===== config.mk =====
export PLATFORM = asap7
export DESIGN_NAME = min_max_seq
export DESIGN_NICKNAME = d
export VERILOG_FILES = /design/src/rtl/min_max_seq.sv
export SDC_FILE = /design/constraint.sdc
export NUM_CORES = 1
export LEC_CHECK = 0
export BUFFER_PORTS_ARGS = -buffer_cell BUFx2_ASAP7_75t_R
export CORE_ASPECT_RATIO = 0.8
export CORE_UTILIZATION = 63
export CORNER = WC
export CTS_CLUSTER_SIZE = 14
export DETAILED_ROUTE_END_ITERATION = 7
export GPL_TIMING_DRIVEN = 0
export PLACE_DENSITY_LB_ADDON = 0.2
export SETUP_SLACK_MARGIN = 30.0
export SLEW_MARGIN = 20
export SYNTH_ARGS = -nofsm -noshare
export SYNTH_HDL_FRONTEND = slang
export SYNTH_SLANG_ARGS = --single-unit
export TNS_END_PERCENT = 5

===== constraint.sdc =====
# times in ps, capacitances in fF
create_clock -name clk_i -period 1190 [get_ports clk_i]
set_input_delay 238 -clock clk_i [delete_from_list [all_inputs] [get_ports clk_i]]
set_output_delay 238 -clock clk_i [all_outputs]
set_load 1 [all_outputs]

===== src/rtl/min_max_seq.sv =====
// min_max_seq: LED bargraph showing val_r inside a [min_r, max_r] window.
// The span above val_r up to max_r blinks with period 2*BLINK_DIV cycles.
// com_i picks the display mode: 00 window, 01 linear, 10 all off, 11 all on.
// Optional feature: define MIN_MAX_PEAK_HOLD_EN to add a peak-hold marker in mode 00.
module min_max_seq #(
  parameter int unsigned VALSIZE   = 4,
  parameter int unsigned BLINK_DIV = 4
) (
  input  logic                    clk_i,
  input  logic                    rst_i,
  input  logic [1:0]              com_i,
  input  logic [VALSIZE-1:0]      min_i,
  input  logic [VALSIZE-1:0]      max_i,
  input  logic                    load_i,
  input  logic [VALSIZE-1:0]      val_i,
  input  logic                    val_valid_i,
  output logic [(2**VALSIZE)-1:0] leds_o,
  output logic                    cfg_err_o
);

  localparam int unsigned LEDS = 2 ** VALSIZE;
  localparam int unsigned CW   = (BLINK_DIV > 1) ? $clog2(BLINK_DIV) : 1;
  localparam logic [CW-1:0] CNT_LAST = CW'(BLINK_DIV - 1);

  logic [VALSIZE-1:0] min_r;
  logic [VALSIZE-1:0] max_r;
  logic [VALSIZE-1:0] val_r;
  logic [CW-1:0]      cnt_r;
  logic               osc_r;
  logic [LEDS-1:0]    leds_nxt;
  logic               load_ok;

  // Widened copies so index compares never wrap at val_r = 2**VALSIZE-1
  logic [VALSIZE:0]   idx;
  logic [VALSIZE:0]   min_x;
  logic [VALSIZE:0]   max_x;
  logic [VALSIZE:0]   val_x;
  logic               in_win;

`ifdef MIN_MAX_PEAK_HOLD_EN
  logic [VALSIZE-1:0] peak_r;
`endif

  assign load_ok = load_i && (min_i <= max_i);

  // Bounds, value, blink oscillator and registered outputs
  always_ff @(posedge clk_i) begin
    if (rst_i) begin
      min_r     <= '0;
      max_r     <= '1;
      val_r     <= '0;
      cnt_r     <= '0;
      osc_r     <= 1'b1;
      leds_o    <= '0;
      cfg_err_o <= 1'b0;
    end else begin
      if (load_ok) begin
        min_r <= min_i;
        max_r <= max_i;
      end
      cfg_err_o <= load_i && (min_i > max_i);
      if (val_valid_i) begin
        val_r <= val_i;
      end
      if (cnt_r == CNT_LAST) begin
        cnt_r <= '0;
        osc_r <= ~osc_r;
      end else begin
        cnt_r <= cnt_r + 1'b1;
      end
      leds_o <= leds_nxt;
    end
  end

`ifdef MIN_MAX_PEAK_HOLD_EN
  // Peak hold: restarts from val_i on an accepted load, otherwise follows the largest valid value
  always_ff @(posedge clk_i) begin
    if (rst_i) begin
      peak_r <= '0;
    end else if (load_ok) begin
      peak_r <= val_i;
    end else if (val_valid_i && (val_i > peak_r)) begin
      peak_r <= val_i;
    end
  end
`endif

  // Next LED pattern from the registered state and the live mode select
  always_comb begin
    leds_nxt = '0;
    idx      = '0;
    min_x    = {1'b0, min_r};
    max_x    = {1'b0, max_r};
    val_x    = {1'b0, val_r};
    in_win   = (min_x <= val_x) && (val_x <= max_x);
    case (com_i)
      2'b00: begin
        if (in_win) begin
          for (int unsigned i = 0; i < LEDS; i++) begin
            idx = i[VALSIZE:0];
            if ((idx >= min_x) && (idx <= val_x)) begin
              leds_nxt[i] = 1'b1;
            end else if ((idx > val_x) && (idx <= max_x)) begin
              leds_nxt[i] = osc_r;
            end
          end
        end
`ifdef MIN_MAX_PEAK_HOLD_EN
        if ((peak_r >= min_r) && (peak_r <= max_r)) begin
          leds_nxt[peak_r] = 1'b1;
        end
`endif
      end
      2'b01: begin
        for (int unsigned i = 0; i < LEDS; i++) begin
          idx = i[VALSIZE:0];
          if (idx <= val_x) begin
            leds_nxt[i] = 1'b1;
          end
        end
      end
      2'b10: leds_nxt = '0;
      default: leds_nxt = '1;
    endcase
  end

endmodule

==> flow_summary_export.csv, run 1 <==
group,metric,value,unit
run_status,status,"completed",
grt,grt_usage,9.266,%
clock_tree,ctsHoldBuffers,0,
clock_tree,clock-sinks,32,
synthesis,yosysWarnings,1,
synthesis,ys_async_sr_fraction,0,%
setup_path,end_kind,"flip-flop",
layout,final_core_util,72.93,%
grt,first_global_vias,2427,
setup_path,critPathKind,"flip-flop to flip-flop",
clock_tree,clockBufferDepth,2,
layout,finalInstanceArea,39.05,um2
grt,grt_max_degree,11,
route,drc,0,
sta,finClkSkew,5.862,ps
setup_path,cp_data_required_time,1250,ps
route,num_vias,2735,
clock_tree,clock_latency,75,ps
clock_tree,cts_setup_buffers,0,
sta,maxSlewHeadroom,62.21,%
clock_tree,root_buffer,"BUFx2",
route,wirelength_m2,240,um
pwr,power_density,1731,mW/mm2
synthesis,syn_inst,295,
layout,fin_cells,383,
synthesis,yosysSeqAreaShare,26.90,%
layout,drive_gt1_share,47.76,%
sta,final.setup.tns,0,ps
place,postPlaceCellArea,38.42,um2
clock_tree,cts_tree,"built",
setup_path,arrival,550,ps
layout,layout_common_cells,"BUFx2 (60), INVx1 (43), DFFHQNx1 (32)",
sta,clock.fmax,2.040,GHz
clock_tree,cts_buffers,5,
route,drt_iter0_drc,92,
synthesis,synth_top_area_share,26.90,%
route,routed_wl,659,um
sta,setup_ws,699.8,ps
sta,finalHoldWorstSlack,111.0,ps
setup_path,cp_max_fo,10,
route,avgViaCountPerCell,7.141,
place,port_buffers,32,
route,dr_wl_m3,314,um
die,die_x,10.30,um
die,initial_core_util,64.79,%
die,ios,35,
die,core,53.54,um2
route,wl_per_cell,1.721,um
place,place_ws,625.5,ps
sta,drv_slew,0,
layout,antenna_cells,0,
layout,fillers,300,
place,place_inst,375,
synthesis,ys_ff_latch,32,
sta,period_share,41.19,%
setup_path,cp-start-kind,"flip-flop",
pwr,ir_drop,0.0005455,V
die,die_h,8.636,um
route,postRouteAntennaNets,0,
sta,tightest_slew,120.9,ps
clock_tree,cts_max_level,2,
die,rows,24,
route,wl_m4,88,um
synthesis,synth_cell_types,36,
sta,setup_violations,0,
layout,final_common_cell,"BUFx2",
die,dieArea,88.91,um2
sta,hold_violations,0,
place,globalplace.congestion,0.5922,
place,dpl.hpwl,509.9,um
grt,grt_overflow,0,
synthesis,syn_area,34.69,um2
layout,area_delta_synth_final,12.57,%
synthesis,syn-num-nets,313,
route,dr.pass1.iters,3,
grt,grt_pass1_wl,1.078,mm
synthesis,ys.flop_type,"DFFHQNx1",
clock_tree,clk_pin_slew,45,ps
sta,period_needed,490.2,ps
pwr,fin_total_pwr,67.61,uW
sta,rsz0062_at_grt,"false",
clock_tree,cts-resized-gates,0,
synthesis,synth_area_leaders,"DFFHQNx1 (27%), OA21x2 (7.9%), OA211x2 (6.7%), INVx1 (5.4%), AO21x1 (5.0%)",
min_path,hold_class,"flip-flop to flip-flop",
pwr,leakagePower,464.1,nW
synthesis,synth.largest_area_cell,"DFFHQNx1",
layout,fin_nets,352,
synthesis,avgSynthCellArea,0.1176,um2
job,drv_cap,0,
## layout make-up
class | instances | area (um2) | area share, %
plain buffers | 37 | 3.455 | 8.850
flip-flops and latches | 32 | 9.331 | 23.90
multi-input cells | 182 | 19.96 | 51.12
repair buffers | 32 | 2.333 | 5.975
clock buffers | 8 | 0.6269 | 1.606
inverters | 44 | 1.939 | 4.966
well taps | 48 | 1.400 | 3.585
## power breakdown
part           switching [mW]  internal (mW)
registers             0.00109         0.0274
logic                  0.0115         0.0133
clock network         0.00808        0.00580
## worst paths after layout
| kind | startpoint | end | slack, ps | cells after the start |
|---|---|---|---|---|
| hold / removal | cnt_r[1] | osc_r | 111 | 2 |
| hold reg to reg | cnt_r[1] | osc_r | 111 | 2 |
| setup reg to reg | val_r[3] | leds_o[5] | 700 | 7 |
| setup / recovery | val_r[3] | leds_o[5] | 700 | 7 |
## kinds of logic after synthesis
family	share of synthesized area (%)
and+or+nand+nor	21.98
buffers and inverters	15.55
xor gates and xnor gates	0.4624
DFF	26.90
AOI/OAI and AO/OA	35.10
## flip-flops by register name, summed over array words and instances (netlist names)
name and flops:
cfg_err_o 1, cnt_r 2, min_r 4, max_r 4, osc_r 1, val_r 4
leds_o 16
## critical path: stages (launching register included)
cell and delay [ps]:
DFFHQNx1 121, INVx1 65, OA211x2 63, AOI211x1 63, BUFx6f 54, AND3x1 41, OA211x2 41, BUFx6f 24
## metal layers
metal | global-route usage [%] | vias up
M1 | - | 1085
M2 | 20.26 | 1414
M3 | 18.29 | 215
M4 | 3.707 | 19
M5 | 2.644 | 2
M6 | 0 | 0
M7 | 0 | -
## cells in the mapped netlist (2+ instances only)
| cell type | number |
|---|---|
| OR3x1 | 8 |
| AOI21x1 | 4 |
| AND3x1 | 13 |
| DFFHQNx1 | 32 |
| AOI211x1 | 2 |
| OAI21x1 | 3 |
| AO32x1 | 5 |
| OR2x2 | 9 |
| NOR2x1 | 10 |
| BUFx3 | 7 |
| INVx1 | 43 |
| AO211x2 | 5 |
| AND4x2 | 4 |
| NAND2x1 | 20 |
| OA21x2 | 27 |
| BUFx2 | 21 |
| AOI221x1 | 3 |
| NOR3x1 | 2 |
| AO21x1 | 20 |
| OA211x2 | 20 |
| AO31x2 | 3 |
| AND4x1 | 4 |
| BUFx6f | 9 |
| AND2x2 | 8 |
| AO22x1 | 2 |
No activity file was read; power rests on OpenSTA's default activity.
==> run 2: changes to the inputs <==
CORE_UTILIZATION = 59   (was 63)
clock period = 480 ps   (was 1190 ps; I/O delays follow)
==> flow_summary_export.csv, run 2 (synthesis results as in run 1) <==
group,metric,value,unit
run_status,status,"completed",
pwr,leakagePower,467.8,nW
clock_tree,clock-sinks,32,
die,die_h,8.858,um
setup_path,cp_cell_sequence,"BUFx2, BUFx2, NAND2x1, OR2x2, AO21x1, AND3x1, OA211x2, BUFx2",
die,die_x,10.57,um
setup_path,cp_data_required_time,540,ps
setup_path,crit_top_cell,"BUFx2",
setup_path,cp_slowest_stage_delay,106,ps
pwr,power_density,4257,mW/mm2
clock_tree,root_buffer,"BUFx2",
route,wl_per_cell,1.667,um
sta,drv_slew,0,
setup_path,cp_max_fo,10,
layout,antenna_cells,0,
sta,rsz0062_at_grt,"true",
clock_tree,cts_tree,"built",
place,port_buffers,32,
route,dr.pass1.iters,4,
clock_tree,cts_max_level,2,
setup_path,crit_buf_inv,3,
route,num_vias,2698,
layout,finalInstanceArea,39.31,um2
setup_path,arrival,505,ps
setup_path,end_kind,"flip-flop",
sta,maxSlewHeadroom,61.48,%
layout,largest_reg_flops,16,
setup_path,cp_slowest_cell,"DFFHQNx1",
setup_path,cp-start-kind,"flip-flop",
layout,layout_common_cells,"BUFx2 (62), INVx1 (42), DFFHQNx1 (31)",
min_path,hold_class,"input pin to flip-flop",
sta,hold_violations,0,
place,dpl.hpwl,492.6,um
clock_tree,clockBufferDepth,2,
layout,fillers,335,
die,rows,25,
clock_tree,cts_buffers,5,
route,avgViaCountPerCell,6.972,
die,ios,35,
pwr,ir_drop,0.001059,V
sta,final.setup.tns,0,ps
setup_path,critPathKind,"flip-flop to flip-flop",
layout,area_delta_synth_final,13.32,%
route,routed_wl,645,um
layout,final_common_cell,"BUFx2",
route,drc,0,
sta,finClkSkew,6.401,ps
layout,fin_nets,354,
layout,drive_gt1_share,48.66,%
place,postPlaceCellArea,38.48,um2
die,dieArea,93.65,um2
sta,clock.fmax,2.243,GHz
route,postRouteAntennaNets,0,
grt,first_global_vias,2412,
die,initial_core_util,60.23,%
grt,grt_overflow,0,
grt,grt_usage,8.836,%
route,drt_iter0_drc,49,
layout,seqCellArea,9.346,um2
job,drv_cap,0,
setup_path,cp_top_family,"simple AND/OR/NAND/NOR gates",
sta,period_share,92.88,%
layout,largest_register,"leds_o",
layout,multi_input_area,19.96,um2
sta,period_needed,445.8,ps
route,dr_wl_m3,305,um
clock_tree,clk_pin_slew,45,ps
die,core,57.59,um2
sta,tightest_slew,123.3,ps
grt,grt_pass1_wl,1.056,mm
route,wl_m4,81,um
place,globalplace.congestion,0.5672,
grt,grt_max_degree,11,
sta,setup_violations,0,
route,wirelength_m2,241,um
clock_tree,clock_latency,78,ps
==> run 2: worst reg2reg max path, stage delays in order (launching register included) <==
cell and delay, ps:
DFFHQNx1 106, BUFx2 48, BUFx2 53, NAND2x1 51, OR2x2 42, AO21x1 27, AND3x1 37, OA211x2 39
BUFx2 26
==> run 2: path summary, 6_finish.rpt <==
| kind | to | depth (start not counted) | from | slack [ps] |
|---|---|---|---|---|
| min reg2reg | cnt_r[0] | 1 | cnt_r[0] | 112 |
| max | leds_o[2] | 8 | val_r[3] | 34 |
| min | min_r[2] | 3 | min_i[2] | 58 |
| max reg2reg | leds_o[2] | 8 | val_r[3] | 34 |
==> run 2: report_power, final <==
group | internal (mW) | total (mW) | switching (mW)
registers | 0.0679 | 0.0705 | 0.00255
clock network | 0.0144 | 0.0348 | 0.0204
logic | 0.0332 | 0.0620 | 0.0285
==> run 2: layout make-up <==
| cell class | instances | area share, % |
|---|---|---|
| Tap cell | 50 | 3.709 |
| Multi-Input combinational cell | 182 | 50.78 |
| Timing Repair Buffer | 34 | 6.306 |
| Clock buffer | 8 | 1.595 |
| Inverter | 44 | 4.970 |
| Sequential cell | 32 | 23.78 |
| Buffer | 37 | 8.865 |
==> run 2: per-stage QoR <==
stage               std cells  hold slack, ps  setup WS (ps)  util [%]  power (mW)
finish                    387           58.39          34.17     68.25      0.1673
detailed placement        377           112.1          10.37     66.81      0.1343
global route              387           57.48          25.03     68.25      0.1720
CTS                       386           59.09          27.38     68.05      0.1674
global placement          377           110.3          12.89     66.81      0.1338
floorplan                 295           107.7          59.27         -      0.1238
==> run 2: layer usage <==
metal / up-vias / global-route usage [%] / share of wire [%]
M2: 1408 / 19.35 / 37
M7: - / 0 / 0
M5: 0 / 2.765 / 2.6
M6: 0 / 0 / 0
M4: 20 / 3.339 / 13
M1: 1089 / - / -
M3: 181 / 17.41 / 47
==> run 2: timing repair <==
action                                  in CTS  in global routing
cloned                                       0                  0
setup buffers                                1                  1
resized for setup                            1                  2
pin swaps                                    1                  0
endpoints found under the setup margin      10                  6
hold buffers                                 0                  0
==> run 3: changes to the inputs <==
REMOVE_ABC_BUFFERS = 1   (was not set)
SLEW_MARGIN = 40   (was 20)
==> flow_summary_export.csv, run 3 (synthesis results as in run 1) <==
group,metric,value,unit
pwr,fin_total_pwr,162.2,uW
pwr,leakagePower,416.2,nW
min_path,hold_end,"min_r[2]",
route,num_vias,2595,
sta,maxSlewHeadroom,55.66,%
layout,final_core_util,64.46,%
layout,fin_cells,362,
route,dr.pass1.iters,4,
min_path,hold_class,"input pin to flip-flop",
sta,tightest_slew,141.9,ps
die,die_h,8.858,um
route,wl_per_cell,1.757,um
pwr,power.share.switching,30.88,%
sta,period_needed,452.3,ps
route,routed_wl,636,um
layout,area_delta_synth_final,7.019,%
place,port_buffers,34,
setup_path,cp-start-kind,"flip-flop",
pwr,p_seq_share,46.1,%
layout,fin_nets,329,
place,place_inst,345,
layout,layout_common_cells,"BUFx2 (46), INVx1 (42), OA21x2 (27)",
layout,final_common_cell,"BUFx2",
layout,antenna_cells,0,
setup_path,ff2ff_setup_slack,28,ps
pwr,p_comb_share,32.7,%
sta,clock.fmax,2.211,GHz
place,globalplace.congestion,0.5175,
clock_tree,root_buffer,"BUFx2",
sta,hold_violations,0,
setup_path,rr_startpoint,"max_r[3]",
run_status,status,"completed",
sta,finClkSkew,5.400,ps
clock_tree,cts_max_level,2,
setup_path,cp_data_required_time,553,ps
sta,rsz0062_at_grt,"true",
setup_path,cp_slowest_cell,"DFFHQNx1",
place,dpl.hpwl,444.1,um
clock_tree,cts_buffers,5,
layout,largest_register,"leds_o",
grt,grt_overflow,0,
die,die_x,10.57,um
route,postRouteAntennaNets,0,
sta,setup_ws,27.67,ps
place,place_ws,-40.49,ps
setup_path,critPathKind,"flip-flop to flip-flop",
job,drv_cap,0,
route,drt_iter0_drc,30,
pwr,clkPwrFrac,21.2,%
layout,drive_gt1_share,46.47,%
layout,largest_reg_flops,16,
pwr,ir_drop,0.001144,V
route,drc,0,
die,core,57.59,um2
setup_path,reg2reg_depth,5,
grt,grt_pass1_wl,1.048,mm
pwr,internal-power,111.7,uW
grt,grt_max_degree,27,
die,rows,25,
setup_path,end_kind,"flip-flop",
clock_tree,clk_pin_slew,45,ps
sta,finalHoldWorstSlack,59.12,ps
setup_path,crit_top_cell,"OA211x2",
pwr,p_sw,50.08,uW
setup_path,cp_slowest_stage_delay,132,ps
grt,first_global_vias,2348,
die,ios,35,
min_path,min_delay_path_depth,3,
sta,setup_violations,0,
grt,grt_usage,8.635,%
sta,period_share,94.23,%
min_path,hp-start,"min_i[2]",
setup_path,arrival,525,ps
die,dieArea,93.65,um2
route,avgViaCountPerCell,7.169,
setup_path,cp_cell_sequence,"INVx1, AO22x1, OA33x2, OA211x2, OA211x2",
pwr,power_density,4369,mW/mm2
setup_path,cp_max_fo,15,
clock_tree,cts_tree,"built",
die,initial_core_util,60.23,%
clock_tree,clock_latency,75,ps
clock_tree,clockBufferDepth,2,
setup_path,r2r_end,"leds_o[6]",
clock_tree,clock-sinks,32,
sta,drv_slew,0,
[run 3: metal layers]
layer,track usage (%),wire length (um),vias to the layer above
M1,-,-,1039
M2,19.63,244,1350
M3,17.14,298,183
M4,3.036,79,23
M5,1.935,14,0
M6,0,0,0
M7,0,0,-
[run 3: worst max-delay path: cells and delay by family, from the launching register on]
family          cells  cell delay, ps
flops               1             132
compound gates      4             276
buf+inv             1              39
[run 3: layout make-up]
| cell class | instances | area [um2] |
|---|---|---|
| Timing Repair Buffer | 46 | 3.689 |
| Fill cell | 321 | 20.47 |
| Clock buffer | 8 | 0.6269 |
| Multi-Input combinational cell | 182 | 19.96 |
| Tap cell | 50 | 1.458 |
| Sequential cell | 32 | 9.433 |
| Inverter | 44 | 1.954 |
[run 3: worst max-delay path by stage]
stage | from | end | cells after the start
6_report | max_r[3] | leds_o[6] | 5
5_1_grt | val_r[1] | leds_o[6] | 5
4_1_cts | min_r[2] | leds_o[0] | 7
3_5_place_dp | val_r[3] | leds_o[0] | 7
3_3_place_gp | val_r[3] | leds_o[14] | 5
2_1_floorplan | val_r[3] | leds_o[14] | 5
[run 3: per-stage QoR]
stage | TNS, ps | instance area, um2
global route | 0 | 37.12
floorplan | -967.9 | 31.23
finish | 0 | 37.12
global placement | -2370 | 35.17
detailed placement | -353.2 | 35.44
CTS | 0 | 37.11
[run 3: power by group through the flow]
stage          clock network [mW]  registers, mW  logic [mW]
6_report                   0.0344         0.0747      0.0530
3_3_place_gp                    0         0.0783      0.0483
3_5_place_dp                    0         0.0784      0.0490
2_1_floorplan                   0         0.0768      0.0386
5_1_grt                    0.0369         0.0750      0.0553
4_1_cts                    0.0347         0.0745      0.0528
[run 3: what timing repair did]
item                       in CTS  in global routing
hold buffers                    0                  0
setup endpoints to repair      16                  9
gates resized for setup         4                  1
setup buffers                   9                  0
